==> config.mk <==
export PLATFORM = asap7
export DESIGN_NAME = life_frame_streamer
export DESIGN_NICKNAME = d
export VERILOG_FILES = /design/src/rtl/life_frame_streamer.sv
export SDC_FILE = /design/constraint.sdc
export NUM_CORES = 1
export LEC_CHECK = 0
export ABC_AREA = 1
export BUFFER_PORTS_ARGS = -buffer_cell BUFx3_ASAP7_75t_R
export CAP_MARGIN = 20
export CORE_MARGIN = 1.2
export CORE_UTILIZATION = 40
export CORNER = BC
export CTS_CLUSTER_DIAMETER = 25
export DETAILED_ROUTE_END_ITERATION = 8
export GPL_TIMING_DRIVEN = 0
export HOLD_SLACK_MARGIN = 10.0
export PLACE_DENSITY = 0.72
export SETUP_SLACK_MARGIN = 15.0
export SYNTH_ARGS = -nofsm -noshare
export SYNTH_HDL_FRONTEND = slang
export SYNTH_SLANG_ARGS = --single-unit
==> constraint.sdc <==
# times in ps, capacitances in fF
create_clock -name out_stream_aclk -period 220 [get_ports out_stream_aclk]
set_clock_uncertainty 15 [all_clocks]
set_input_delay 55 -clock out_stream_aclk [delete_from_list [all_inputs] [get_ports out_stream_aclk]]
set_output_delay 55 -clock out_stream_aclk [all_outputs]
set_load 3 [all_outputs]
==> src/rtl/life_frame_streamer.sv <==
// Scans the Game-of-Life board out of BRAM as an AXI4-Stream RGB frame.
// Optional feature: define LFS_FRAME_COUNT_EN to add a 16-bit frame_count output.
module life_frame_streamer #(
    parameter int          COLS      = 1280,
    parameter int          ROWS      = 720,
    parameter int          WORD_W    = 32,
    parameter int          ADDR_W    = 15,
    parameter logic [23:0] ALIVE_RGB = 24'hFFFFFF,
    parameter logic [23:0] DEAD_RGB  = 24'h000000
) (
    input  logic              out_stream_aclk,
    input  logic              periph_resetn,
    input  logic              enable,
    input  logic              calc_busy,
    output logic              rd_en,
    output logic [ADDR_W-1:0] rd_addr,
    input  logic [WORD_W-1:0] rd_data,
    output logic [23:0]       out_stream_tdata,
    output logic              out_stream_tvalid,
    input  logic              out_stream_tready,
    output logic              out_stream_tuser,
    output logic              out_stream_tlast,
    output logic              frame_done
`ifdef LFS_FRAME_COUNT_EN
    ,
    output logic [15:0]       frame_count
`endif
);

    localparam int WORDS = ROWS * COLS / WORD_W;
    localparam int COL_W = (COLS > 1) ? $clog2(COLS) : 1;
    localparam int ROW_W = (ROWS > 1) ? $clog2(ROWS) : 1;
    localparam int BIT_W = (WORD_W > 1) ? $clog2(WORD_W) : 1;

    localparam logic [ADDR_W:0]  WORDS_CNT = (ADDR_W + 1)'(WORDS);
    localparam logic [COL_W-1:0] COL_LAST  = COL_W'(COLS - 1);
    localparam logic [ROW_W-1:0] ROW_LAST  = ROW_W'(ROWS - 1);
    localparam logic [BIT_W-1:0] BIT_LAST  = BIT_W'(WORD_W - 1);

    typedef enum logic [1:0] {IDLE, STREAM, DONE} state_t;

    state_t             state_reg, state_next;
    logic [ADDR_W:0]    word_cnt_reg;
    logic               rd_pend_reg;
    logic [WORD_W-1:0]  fifo_mem_reg [2];
    logic               fifo_wr_ptr_reg;
    logic               fifo_rd_ptr_reg;
    logic [1:0]         fifo_cnt_reg;
    logic [WORD_W-1:0]  shift_reg;
    logic [BIT_W-1:0]   bit_idx_reg;
    logic               word_valid_reg;
    logic [COL_W-1:0]   col_reg;
    logic [ROW_W-1:0]   row_reg;

    logic               in_stream;
    logic               start;
    logic               handshake;
    logic               last_bit;
    logic               last_beat;
    logic               words_left;
    logic               head_avail;
    logic [WORD_W-1:0]  head_word;
    logic               load;
    logic               push;
    logic               pop;

    assign in_stream  = (state_reg == STREAM);
    assign start      = (state_reg == IDLE) && (state_next == STREAM);
    assign handshake  = word_valid_reg && out_stream_tready;
    assign last_bit   = (bit_idx_reg == BIT_LAST);
    assign last_beat  = handshake && (row_reg == ROW_LAST) && (col_reg == COL_LAST);
    assign words_left = (word_cnt_reg < WORDS_CNT);

    // Words buffered plus the one in flight never exceed the two FIFO slots.
    assign rd_en   = in_stream && words_left
                     && (({1'b0, fifo_cnt_reg} + {2'b00, rd_pend_reg}) < 3'd2);
    assign rd_addr = word_cnt_reg[ADDR_W-1:0];

    // An empty FIFO lets the arriving BRAM word go straight into the shift register.
    assign head_avail = (fifo_cnt_reg != 2'd0) || rd_pend_reg;
    assign head_word  = (fifo_cnt_reg != 2'd0) ? fifo_mem_reg[fifo_rd_ptr_reg] : rd_data;
    assign load       = in_stream && head_avail && (!word_valid_reg || (handshake && last_bit));
    assign pop        = load && (fifo_cnt_reg != 2'd0);
    assign push       = rd_pend_reg && !(load && (fifo_cnt_reg == 2'd0));

    assign out_stream_tvalid = word_valid_reg;
    assign out_stream_tdata  = word_valid_reg ? (shift_reg[0] ? ALIVE_RGB : DEAD_RGB) : 24'h000000;
    assign out_stream_tuser  = word_valid_reg && (row_reg == '0) && (col_reg == '0);
    assign out_stream_tlast  = word_valid_reg && (col_reg == COL_LAST);
    assign frame_done        = (state_reg == DONE);

    always_comb begin
        state_next = state_reg;
        case (state_reg)
            IDLE:    if (enable && !calc_busy) state_next = STREAM;
            STREAM:  if (last_beat) state_next = DONE;
            DONE:    state_next = IDLE;
            default: state_next = IDLE;
        endcase
    end

    always_ff @(posedge out_stream_aclk) begin
        if (push) fifo_mem_reg[fifo_wr_ptr_reg] <= rd_data;
    end

    always_ff @(posedge out_stream_aclk or negedge periph_resetn) begin
        if (!periph_resetn) begin
            state_reg       <= IDLE;
            word_cnt_reg    <= '0;
            rd_pend_reg     <= 1'b0;
            fifo_wr_ptr_reg <= 1'b0;
            fifo_rd_ptr_reg <= 1'b0;
            fifo_cnt_reg    <= 2'd0;
            shift_reg       <= '0;
            bit_idx_reg     <= '0;
            word_valid_reg  <= 1'b0;
            col_reg         <= '0;
            row_reg         <= '0;
        end else begin
            state_reg <= state_next;
            if (start) begin
                word_cnt_reg    <= '0;
                rd_pend_reg     <= 1'b0;
                fifo_wr_ptr_reg <= 1'b0;
                fifo_rd_ptr_reg <= 1'b0;
                fifo_cnt_reg    <= 2'd0;
                bit_idx_reg     <= '0;
                word_valid_reg  <= 1'b0;
                col_reg         <= '0;
                row_reg         <= '0;
            end else if (in_stream) begin
                rd_pend_reg <= rd_en;
                if (rd_en) word_cnt_reg <= word_cnt_reg + 1'b1;
                if (push) fifo_wr_ptr_reg <= ~fifo_wr_ptr_reg;
                if (pop) fifo_rd_ptr_reg <= ~fifo_rd_ptr_reg;
                if (push && !pop)
                    fifo_cnt_reg <= fifo_cnt_reg + 2'd1;
                else if (pop && !push)
                    fifo_cnt_reg <= fifo_cnt_reg - 2'd1;

                if (load) begin
                    shift_reg      <= head_word;
                    bit_idx_reg    <= '0;
                    word_valid_reg <= 1'b1;
                end else if (handshake) begin
                    shift_reg   <= shift_reg >> 1;
                    bit_idx_reg <= bit_idx_reg + 1'b1;
                    if (last_bit) word_valid_reg <= 1'b0;
                end

                if (handshake) begin
                    if (col_reg == COL_LAST) begin
                        col_reg <= '0;
                        row_reg <= row_reg + 1'b1;
                    end else begin
                        col_reg <= col_reg + 1'b1;
                    end
                end
            end
        end
    end

`ifdef LFS_FRAME_COUNT_EN
    logic [15:0] frame_count_reg;

    always_ff @(posedge out_stream_aclk or negedge periph_resetn) begin
        if (!periph_resetn)
            frame_count_reg <= 16'd0;
        else if (state_reg == DONE)
            frame_count_reg <= frame_count_reg + 16'd1;
    end

    assign frame_count = frame_count_reg;
`endif

endmodule

# Word-level counts from Yosys, hierarchy flattened
# Memories as Yosys holds them, arrays and structs flattened.
# Cells that the tools add are included.
[classes]
add_sub_neg = 7
n_lt_le_gt_ge = 2
n_eq_ne = 6
mux = 42
n_bitwise = 3
n_reduce_logical = 49
[op_table]
columns = ["op", "count"]
rows = [
  ["$mux 32", 3],
  ["$mux 16", 3],
  ["$mux 24", 2],
  ["$mux 11", 4],
  ["$mux 10", 4],
  ["$mux 5", 4],
  ["$logic_and 1x1->1", 18],
  ["$add 16x1->16 const B", 1],
  ["$lt 16x15->1 const B", 1],
  ["$reduce_bool 2->1", 8],
  ["$mux 1", 15],
  ["$mux 2", 6],
  ["$reduce_and 2->1", 6],
  ["$add 11x1->11 const B", 1],
  ["$eq 11x11->1 const B", 1],
  ["$logic_not 11->1", 1],
  ["$add 10x1->10 const B", 1],
  ["$eq 10x10->1 const B", 1],
  ["$logic_not 10->1", 1],
  ["$reduce_and 3->1", 3],
  ["$reduce_bool 3->1", 3],
  ["$add 5x1->5 const B", 1],
  ["$eq 5x5->1 const B", 1],
  ["$logic_not 1->1", 5],
  ["other kinds (10)", 15],
]
[word_totals]
regBits = 82
ramBits = 64
inputBits = 37
output_inout_bits = 44
elab_cells = 121
mem_count = 1
[mem_list]
columns = ["name", "words", "word_bits", "read_ports", "rd_ports_with_merged_regs", "wr", "line_no", "source"]
rows = [
  ["fifo_mem_reg", 2, 32, 1, 0, 1, "45", "logic [WORD_W-1:0] fifo_mem_reg [2];"],
]

# Depth between registers and ports, before layout
# Gate-level depths: netlist of run 1.
[logic_depth]
ltp_word = 13
mapped_depth = 11
mapped_depth_nobuf = 10

# Least setup slack after synthesis of run 1
# Ideal clock, no wire load.
[synth_timing]
kind = "register to register"
start = "register state_reg[0]"
end = "register row_reg[8]"
setup_ps = 15.1
arrival_ps = 212.2
required_time_ps = 189.9
setup_slack_ps = -22.3
stages_incl_launch_ff = 11
path_buffers = 1
period_less_slack_ps = 242.3
path_cell_list = "DFFASRHQNx1 -> INVx1 -> NAND2x1 -> NOR2x2 -> INVx4 -> NOR2x2 -> AOI21x1 -> INVx2 -> BUFx3 -> AO21x1 -> AOI21x1"
[synth_via]
elab_chain_len = 6
elab_cells_between_ends = 12
[synth_lines]
columns = ["item", "line_no", "source"]
rows = [
  ["from (decl)", "42", "state_t state_reg, state_next;"],
  ["from (signal assigned)", "120", "state_reg <= state_next;"],
  ["$eq 2x1->1, or another cell as far along", "67, 94", ""],
  ["$pmux 2 s2", "94", "case (state_reg)"],
  ["$eq 2x1->1", "68", "assign start = (state_reg == IDLE) && (state_next == STREAM);"],
  ["$logic_and 1x1->1", "68", ""],
  ["$reduce_bool 2->1 (no source line)", "--", ""],
  ["$reduce_and 3->1 (no source line)", "--", ""],
  ["to (signal assigned)", "154", "row_reg <= row_reg + 1'b1;"],
  ["to (decl)", "53", "logic [ROW_W-1:0] row_reg;"],
]
# Parallel ways exist; a longest one is shown, timed or not.
# A chain may end at the register's enable or synchronous reset.

# Final worst setup path of run 1
[layout_timing]
start = "register col_reg[1]"
end = "output port out_stream_tuser"
[layout_via]
elab_chain_len = 2
[layout_lines]
columns = ["item", "line_no", "source"]
rows = [
  ["from (decl)", "52", "logic [COL_W-1:0] col_reg;"],
  ["from (signal assigned)", "156", "col_reg <= col_reg + 1'b1;"],
  ["$logic_not 11->1", "88", "assign out_stream_tuser = word_valid_reg && (row_reg == '0) && (col_reg == '0);"],
  ["$logic_and 1x1->1", "88", ""],
  ["to (decl)", "21", "output logic out_stream_tuser,"],
]
# No other way between the ends.

==> results of run 1 <==
==> logic make-up (layout without fill, tap and decap cells) <==
family / Yosys count / count (layout)
buffers and inverters: 180 / 515
and+or+nand+nor: 460 / 464
DFF: 146 / 146
xor gates and xnor gates: 1 / 1
other: 1 / 82
AOI/OAI and AO/OA: 232 / 232
==> layer usage <==
metal	track usage, %	up-vias
M3	18.5	656
M1	-	3958
M4	1.78	80
M2	20.8	5737
M6	0	0
M5	1.96	2
M7	0	-
==> final timing paths <==
check,start,endpoint,slack [ps]
worst max-delay path,col_reg[1],out_stream_tuser,-55
worst min-delay path,periph_resetn,shift_reg[23],10
worst max register to register,out_stream_tvalid,fifo_mem_reg[1][11],-51
worst min register to register,shift_reg[31],shift_reg[31],28
max in group asynchronous,periph_resetn,word_cnt_reg[5],137
min in group out_stream_aclk,rd_data[25],fifo_mem_reg[0][25],12
==> cell type report <==
| class | instances | share of cell area (%) |
|---|---|---|
| repair buffers | 303 | 17.7 |
| clock inverters | 14 | 1.24 |
| clock buffers | 18 | 2.07 |
| multi-input cells | 697 | 39.4 |
| inverters | 88 | 2.32 |
| plain buffers | 92 | 6.07 |
| flip-flops and latches | 146 | 27.1 |
| tie cells | 82 | 1.95 |
| well taps | 130 | 2.06 |
==> synthesized netlist by cell type (7+ instances only) <==
library cell	n
OAI21x1	17
NOR2x2	7
AND2x2	15
AND4x1	9
AND3x1	52
DFFHQNx1	64
BUFx2	73
INVx1	85
AO21x1	175
NAND2x1	150
NOR2x1	144
DFFASRHQNx1	82
BUFx3	11
OA21x2	14
NAND3x1	8
AOI21x1	19
NAND2x2	65
==> power by group through the flow <==
stage,Clock (mW),Sequential (mW),Combinational [mW]
floorplan,0,1.12,0.592
global placement,0,1.13,0.705
detailed placement,0,1.13,0.714
CTS,1.05,1.09,0.980
global route,1.09,1.12,1.16
finish,1.05,1.11,1.12
==> cell usage in the layout (no fill, tap or decap), types with 2 or more instances in the layout <==
master	synthesis	routed
CKINVDCx6p67	0	2
NOR2x1	144	102
BUFx12f	3	21
BUFx3	11	172
NAND2x2	65	86
AND4x2	0	2
INVx6	0	2
DFFASRHQNx1	82	82
AOI211x1	4	4
AND2x4	0	2
NOR2x2	7	52
AO21x1	175	175
AND4x1	9	7
INVx2	1	16
BUFx4f	3	4
NAND3x1	8	7
TIEHIx1	1	82
INVx1	85	68
BUFx6f	2	110
INVx5	0	4
NOR3x1	4	4
OA21x2	14	14
NAND2x1	150	130
BUFx10	0	16
INVx3	0	4
BUFx2	73	87
OAI21x1	17	17
AND3x1	52	50
INVx8	0	4
OR4x1	3	3
AOI21x1	19	19
DFFHQNx1	64	64
AND3x4	0	2
AND2x2	15	13
==> worst register-to-register path, stage by stage, from the launching register on <==
cell and delay, ps:
DFFASRHQNx1 43, BUFx6f 19, BUFx6f 14, BUFx6f 11
BUFx6f 13, NOR2x2 9, NAND2x1 8, OAI21x1 17
NAND2x2 14, NOR2x2 12, NOR2x2 12, BUFx3 16
BUFx6f 15, BUFx6f 19, AO21x1 17, NAND2x1 8
==> repair_timing <==
| action | 4_1_cts | 5_1_grt |
|---|---|---|
| gates cloned | 20 | 5 |
| setup buffers | 101 | 33 |
| pin swaps | 52 | 73 |
| resized for setup | 215 | 124 |
| setup endpoints to repair | 186 | 184 |
| hold endpoints to repair | 90 | 0 |
| hold buffers | 67 | 0 |
==> summary.txt, run 1 <==
Placed design
  • GPL Wtd Cong: 0.545
  • Post-Place Setup Slack: -51.0 ps
  • Post-placement cell count: roughly 1.3k
  • Dpl hpwl: 1840 µm
  • Placed inst area: 145 µm²
  • # port buffers: 80

Logic synthesis
  • #FFs+latches synth: approximately 150
  • Yosys top cell by area: DFFASRHQNx1
  • Simple-gate share of the synthesized area: 35.3%
  • Syn_area_per_cell: 0.127 µm²
  • Count of unique library cells instantiated by Yosys: 33
  • Main synth FF type: DFFASRHQNx1
  • Compound-Gate Fraction of Synth Area: 17.0%
  • Synth top area share: between 20% and 30%
  • FFs w/ async S/R, synth: a little under three fifths
  • Synth warnings: 1
  • Adder-cell area share of the yosys netlist: 0%
  • Post-Syn Area: 129 µm²
  • Synth area leaders: DFFASRHQNx1 24%, DFFHQNx1 14%, AO21x1 12%
  • Combinational family with the most area after synthesis: simple AND/OR/NAND/NOR gates
  • Cells after synthesis: 1020
  • Seq/Total Area, Yosys: 38.5%
  • Post-synthesis xor/xnor area fraction: less than 1%

Power and ir drop
  • Tot Pwr: 3.29 mW
  • Leak: ~140 nW
  • Peak VDD IR: ~6.9 mV
  • Internal: 2.13 mW
  • Clock group share of total power: 32.1%
  • NetSw: 1.16 mW
  • Switching Share: 35.2%
  • Logic pwr share: about a third
  • P per Cell Area: 17900 nW/µm²
  • Seq pwr share: 33.8%

Route
  • Wirelength per Cell: 2.07 µm
  • Via/cell ratio: 6.65
  • Routed vias: 10.4k
  • M4 Wirelength: 305 µm
  • # DRC: 0
  • WL M3: about 1700 µm
  • M2 wire length: 1200 µm
  • DR iter-0 viols: 171
  • DR pass1 iterations: 4
  • WL final: 3250 µm
  • Antenna violation net count after detailed routing: 0

Global routing
  • Number of global-route vias before repair: 9478
  • Total global routing overflow: 0
  • Tot GR Track Use: 8.89%
  • First-pass GRT wire length: ~4800 µm
  • Pin count of the biggest net entering global routing: 58

STA
  • Endpoints failing setup: 166
  • Worst-Margin Slew: 117 ps
  • Final setup TNS: -5898 ps
  • Final Hold Vio Count: 0
  • Minimum clock period: about 280 ps
  • RSZ-0062 raised after global routing: true
  • Final worst setup slack: -55.4 ps
  • Max Fclk: around 3.6 GHz
  • Relative slew slack: 63.5%
  • Final hold slack: 10.0 ps
  • Fin. max-slew vios: 0
  • Final period util: 125%

Clock tree
  • CTS tree: built
  • CTS clk-pin slew, worst paths: 14 ps
  • Worst-Skew Late Latency: 66 ps
  • Clock tree buffer depth: 2
  • Total CTS buffers: 17
  • Htree depth: 4
  • CTS sink count: 146
  • Root buf cell: BUFx4

Finish
  • Share of layout cells above drive strength 1: 43.2%
  • Final Cell Area: 184 µm²
  • NumNets Final: 1464
  • Final Util: between 50 and 60%
  • Max reg flops: 64
  • Final Non-Filler Cells: 1570
  • N_diodes: 0
  • Area grow syn2layout: 42.1%
  • Reg area: 49.7 µm²
  • Combined area of the multi-input logic cells: between 70 and 80 µm²
  • Fillers: 1414

Worst setup path
  • CP required: approximately 150 ps
  • R2r worst-path depth: 15
  • CP Capture Type: output port
  • Max incr delay on CP: 51 ps
  • Setup crit start kind: flop
  • Crit path max fanout: 2
  • Critical Path Stages: 4
  • CP Class: flop to output port
  • Data arrival, critical path: between 200 and 250 ps
  • Worst path most repeated cell: BUFx3
  • Critical Path, Cell by Cell: BUFx3, AND4x1, AND5x1, BUFx3
  • CP delay by family, top: simple AND/OR/NAND/NOR gates
  • CP max stage cell: DFFASRHQNx1
  • WP buf/inv: 2

Floorplanning
  • Initial Utilization: 41.2%
  • Die X: about 20 µm
  • Die Span Y: 20.4 µm
  • # IOs: 81
  • Area of the core: 314 µm²
  • Rows: 65
  • Die area: 415 µm²

Job
  • Max Cap Violations: 0

Worst hold path
  • HP Class: primary input to async pin

Run status
  • Status: finished with violations
  • Violated checks: negative setup slack
Note: power is estimated with default switching activity, not from simulation.
==> run 2: changes to the inputs <==
- CORE_UTILIZATION: 40 -> 45
- PLACE_DENSITY: 0.72 -> 0.78
- RECOVER_POWER: not set -> 100
==> summary.txt, run 2 (synthesis results as in run 1) <==
STA
  • Final worst setup slack: -52.0 ps (+3.43 ps)
  • Max Fclk: 3.68 GHz (+1.3%)
  • RSZ-0062 raised after global routing: true
  • Final Hold Vio Count: 0 (unchanged)
  • Minimum clock period: 272 ps (-3.43 ps)
  • Final setup TNS: -4434 ps (+1465 ps)
  • Fin. max-slew vios: 0 (unchanged)
  • Relative slew slack: 50.8% (-13 points)
  • Final period util: 124% (-1.6 points)
  • Endpoints failing setup: 170 (+2.4%)
  • Worst-Margin Slew: 158 ps (+40.7 ps)

Clock tree
  • CTS sink count: 146 (unchanged)
  • Clock tree buffer depth: 2 (unchanged)
  • CTS clk-pin slew, worst paths: 15 ps (about the same)
  • Root buf cell: BUFx4
  • Htree depth: 4 (unchanged)
  • Worst-Skew Late Latency: 64 ps (-3 ps)
  • CTS tree: built
  • Total CTS buffers: 17 (unchanged)

Placed design
  • Dpl hpwl: 1780 µm (-3.2%)
  • GPL Wtd Cong: 0.549 (+0.72%)
  • # port buffers: 80 (unchanged)

Worst hold path
  • HP Start: rd_data[15]
  • HP Class: primary input to flop

Worst setup path
  • WP buf/inv: 1 (-1)
  • Critical Path, Cell by Cell: NOR2x2, NAND2x2, NOR2x2, NAND2x2, NOR2x1, BUFx3
  • CP required: 150 ps (about the same)
  • Max incr delay on CP: 54 ps (+3 ps)
  • Data arrival, critical path: 202 ps (-3 ps)
  • Crit path max fanout: 3 (+1)
  • CP Capture Type: output port
  • Origin of the critical flop-to-flop path: state_reg[1]
  • CP delay by family, top: simple AND/OR/NAND/NOR gates
  • CP Launch Point: col_reg[1]
  • Setup crit start kind: flop
  • CP max stage cell: DFFASRHQNx1
  • CP Class: flop to output port

Global routing
  • Total global routing overflow: 0 (unchanged)
  • Number of global-route vias before repair: 9346 (-1.4%)
  • Tot GR Track Use: 9.73% (+0.85 points)
  • First-pass GRT wire length: 4650 µm (-2.4%)
  • Pin count of the biggest net entering global routing: 44 (-24%)

Finish
  • NumNets Final: 1478 (+0.96%)
  • N_diodes: 0 (unchanged)
  • Share of layout cells above drive strength 1: 43.0% (-0.21 points)
  • Most frequent cells in the layout: 194 x BUFx3, 174 x AO21x1, 129 x NAND2x1, 116 x NOR2x1, 96 x BUFx6f
  • Max reg flops: 64 (unchanged)
  • Commonest non-fill, non-tap cell in the layout: BUFx3
  • Area grow syn2layout: 42.5%

Route
  • Wirelength per Cell: 2.11 µm (+2.1%)
  • # DRC: 0 (unchanged)
  • M4 Wirelength: 374 µm (+23%)
  • Antenna violation net count after detailed routing: 0 (unchanged)
  • Routed vias: 10.6k (+1.7%)
  • WL M3: 1740 µm (+4.6%)
  • WL final: 3330 µm (+2.7%)
  • Via/cell ratio: 6.72 (+1.2%)
  • DR pass1 iterations: 4 (unchanged)
  • M2 wire length: 1120 µm (-6.3%)
  • DR iter-0 viols: 232 (+36%)

Power and ir drop
  • Tot Pwr: 3.23 mW (-1.7%)
  • Peak VDD IR: 7.07 mV (+3.1%)
  • NetSw: 1.13 mW (-1.9%)
  • P per Cell Area: 17600 nW/µm² (-1.9%)
  • Switching Share: 35.1% (-0.081 points)
  • Logic pwr share: 34.4% (+0.2 points)
  • Seq pwr share: 34.4% (+0.6 points)
  • Internal: 2.10 mW (-1.5%)
  • Leak: 141 nW (+0.13%)
  • Clock group share of total power: 31.2% (-0.9 points)

Floorplanning
  • Die area: 374 µm² (-9.8%)
  • Initial Utilization: 45.8% (+4.6 points)
  • Rows: 62 (-4.6%)
  • Die Span Y: 19.3 µm (-5.0%)
  • Area of the core: 282 µm² (-10%)
  • Die X: 19.3 µm (-5.0%)
  • # IOs: 81 (unchanged)

Run status
  • Violated checks: negative setup slack
  • Status: finished with violations

Job
  • Max Cap Violations: 0 (unchanged)
[run 2: layer usage]
metal	global-route usage, %	up-vias	part of all wire (%)
M6	0	0	0.030
M4	2.02	114	11
M7	0	-	0
M5	2.05	2	2.8
M2	21.9	5699	34
M1	-	3986	-
M3	21.1	809	52
[run 2: tightest hold or removal path, stage by stage]
cell and delay, ps:
BUFx2 11, BUFx3 12, BUFx2 14, NAND2x1 8, NAND2x1 5
[run 2: timing repair]
item	CTS	global route
hold buffers	68	0
endpoints found under the hold margin	108	0
resized for setup	189	140
pin swaps	44	44
endpoints found under the setup margin	184	184
setup buffers	98	49
gates cloned	14	11
[run 2: final timing paths]
check	to	slack (ps)	cells past startpoint
min reg2reg	shift_reg[31]	25	1
max reg2reg	shift_reg[10]	-36	13
max	out_stream_tlast	-52	6
min in group asynchronous	col_reg[8]	45	5
min	fifo_mem_reg[1][15]	14	5
max in group asynchronous	shift_reg[17]	99	5
[run 2: through the flow]
step | worst slack (ps) | instance area, µm² | instances | hold WS, ps | utilization [%]
final | -52.0 | 184 | 1578 | 13.8 | 65.3
after global routing | -58.4 | 184 | 1578 | 12.9 | 65.3
after CTS | -51.1 | 173 | 1518 | 11.8 | 61.2
after detailed placement | -52.0 | 145 | 1306 | 24.8 | 51.3
after global placement | -49.9 | 144 | 1305 | 24.2 | 51.2
after floorplan | -18.7 | 134 | 1101 | 23.1 | -
[run 2: power groups by stage]
| stage | clock network (mW) | registers (mW) | logic, mW |
|---|---|---|---|
| global placement | 0 | 1.13 | 0.701 |
| detailed placement | 0 | 1.13 | 0.713 |
| global route | 1.04 | 1.12 | 1.14 |
| floorplan | 0 | 1.12 | 0.592 |
| CTS | 1.00 | 1.10 | 0.946 |
| finish | 1.01 | 1.11 | 1.11 |
[run 2: area by class of cell]
cell class | count | area [µm²]
fillers | 1157 | 98.0
multi-input cells | 697 | 71.7
flip-flops and latches | 146 | 49.7
repair buffers | 317 | 33.3
plain buffers | 92 | 11.4
inverters | 88 | 4.29
clock buffers | 19 | 3.72
well taps | 124 | 3.62
tie cells | 82 | 3.59
clock inverters | 13 | 2.65
==> run 3: changes to the inputs <==
- CORE_UTILIZATION: 45 -> 29
- PLACE_DENSITY: 0.78 -> 0.59
==> summary.txt, run 3 (synthesis results as in run 1) <==
Run status
  • Status: finished with violations
  • Violated checks: negative setup slack

Finish
  • Area grow syn2layout: 40.9%
  • Max reg flops: 64 (unchanged)
  • Final Non-Filler Cells: 1581 (+0.19%)
  • Final Cell Area: 182 µm² (-1.1%)
  • Fillers: 2077 (+80%)
  • NumNets Final: 1451 (-1.8%)
  • N_diodes: 0 (unchanged)
  • Final Util: 41.6% (-24 points)
  • Share of layout cells above drive strength 1: 44.1% (+1.1 points)
  • Most frequent cells in the layout: 174 x AO21x1, 155 x BUFx3, 129 x NAND2x1, 103 x BUFx6f, 101 x BUFx2
  • Commonest non-fill, non-tap cell in the layout: AO21x1

Placed design
  • # port buffers: 80 (unchanged)
  • GPL Wtd Cong: 0.536 (-2.4%)
  • Post-placement cell count: 1336 (+2.3%)
  • Dpl hpwl: 1980 µm (+11%)
  • Post-Place Setup Slack: -54.7 ps (-2.69 ps)
  • Placed inst area: 146 µm² (+0.60%)

Global routing
  • Pin count of the biggest net entering global routing: 53 (+20%)
  • Number of global-route vias before repair: 9437 (+0.97%)
  • Tot GR Track Use: 7.02% (-2.7 points)
  • First-pass GRT wire length: 4930 µm (+6.1%)
  • Total global routing overflow: 0 (unchanged)

STA
  • Worst-Margin Slew: 191 ps (+33.3 ps)
  • RSZ-0062 raised after global routing: true
  • Final worst setup slack: -54.9 ps (-2.97 ps)
  • Max Fclk: 3.64 GHz (-1.1%)
  • Fin. max-slew vios: 0 (unchanged)
  • Final period util: 125% (+1.3 points)
  • Final Hold Vio Count: 0 (unchanged)
  • Relative slew slack: 40.3% (-10 points)
  • Endpoints failing setup: 160 (-5.9%)
  • Final setup TNS: -5677 ps (-1243 ps)
  • Minimum clock period: 275 ps (+2.97 ps)

Job
  • Max Cap Violations: 0 (unchanged)

Route
  • WL M3: 1640 µm (-6.0%)
  • DR pass1 iterations: 4 (unchanged)
  • Routed vias: 10.1k (-4.6%)
  • Wirelength per Cell: 2.04 µm (-3.3%)
  • DR iter-0 viols: 196 (-16%)
  • Antenna violation net count after detailed routing: 0 (unchanged)
  • M4 Wirelength: 211 µm (-44%)
  • Via/cell ratio: 6.40 (-4.7%)
  • # DRC: 0 (unchanged)
  • WL final: 3230 µm (-3.1%)
  • M2 wire length: 1280 µm (+14%)

Floorplanning
  • Die Span Y: 23.5 µm (+22%)
  • Initial Utilization: 29.5% (-16 points)
  • # IOs: 81 (unchanged)
  • Die X: 23.5 µm (+22%)
  • Area of the core: 438 µm² (+55%)
  • Rows: 77 (+24%)
  • Die area: 552 µm² (+48%)

Worst setup path
  • R2r worst-path depth: 15 (+2)
  • Worst reg2reg setup slack: -49 ps (-14 ps)
  • CP required: 150 ps (about the same)
  • Data arrival, critical path: 205 ps (+3 ps)
  • CP Launch Point: row_reg[5]
  • Origin of the critical flop-to-flop path: out_stream_tvalid
  • Setup crit start kind: flop
  • CP Capture Type: output port
  • Crit path max fanout: 2 (-1)
  • Worst R2R End: shift_reg[4]
  • CP Class: flop to output port

Power and ir drop
  • Leak: 137 nW (-2.6%)
  • Peak VDD IR: 6.85 mV (-3.2%)
  • P per Cell Area: 17500 nW/µm² (about the same)

Worst hold path
  • WHS Endpoint: bit_idx_reg[0]
  • Hold depth: 5 (unchanged)
  • HP Class: primary input to flop
  • HP Start: out_stream_tready

Clock tree
  • CTS sink count: 146 (unchanged)
  • Htree depth: 4 (unchanged)
  • CTS tree: built
  • Total CTS buffers: 17 (unchanged)
  • CTS clk-pin slew, worst paths: 13 ps (-2 ps)
  • Root buf cell: BUFx4
  • Clock tree buffer depth: 2 (unchanged)
  • Worst-Skew Late Latency: 66 ps (+2 ps)
-- run 3: cell types whose count changed in the layout (fill, tap and decap cells not counted), moves of 3 or more --
cell,change
NOR2x2,+30
NOR2x1,-29
BUFx6f,+7
BUFx2,+11
BUFx12f,-7
BUFx3,-39
INVx5,+3
CKINVDCx5p33,-3
-- run 3: area by class of cell --
type	count	area (µm²)	share of cell area, %
Clock buffer	19	3.60	1.98
Tap cell	154	4.49	2.47
Tie cell	82	3.59	1.97
Buffer	92	10.9	5.98
Multi-Input combinational cell	699	73.7	40.5
Clock inverter	13	1.44	0.793
Timing Repair Buffer	288	30.3	16.6
Inverter	88	4.30	2.36
Sequential cell	146	49.7	27.3
-- run 3: worst max-delay path by stage --
stage / end / slack, ps
floorplan: row_reg[8] / -19
global placement: fifo_mem_reg[0][25] / -54
detailed placement: fifo_mem_reg[0][26] / -55
CTS: out_stream_tuser / -57
global route: out_stream_tuser / -63
finish: out_stream_tuser / -55
-- run 3: metrics by stage --
stage | hold WS, ps | power (mW)
finish | 14.4 | 3.19
global route | 10.2 | 3.29
CTS | 10.2 | 3.05
detailed placement | 24.6 | 1.84
global placement | 24.4 | 1.84
floorplan | 23.1 | 1.71
-- run 3: worst max-delay path, cell delays in order (launching register included) --
cell and delay (ps):
DFFASRHQNx1 46, INVx2 8, OR4x1 28, NOR2x1 9, AND5x1 32, BUFx3 16
-- run 3: repair_timing --
action | 4_1_cts | 5_1_grt
endpoints found under the setup margin | 186 | 183
hold buffers | 69 | 0
setup buffers | 94 | 21
resized for setup | 243 | 108
pin swaps | 97 | 49
hold endpoints to repair | 95 | 0
gates cloned | 25 | 4
-- run 3: routing by layer --
metal | vias up | share of wire, % | global-route usage (%)
M2 | 5660 | 40 | 16.3
M5 | 0 | 3.0 | 2.12
M3 | 452 | 51 | 14.3
M7 | - | 0 | 0
M4 | 80 | 6.5 | 1.45
M1 | 3934 | - | -
M6 | 0 | 0 | 0
-- run 3: power by group --
group	internal (mW)	leakage (nW)	switching, mW
combinational	0.592	115	0.520
sequential	0.997	17.7	0.130
clock	0.493	4.34	0.463
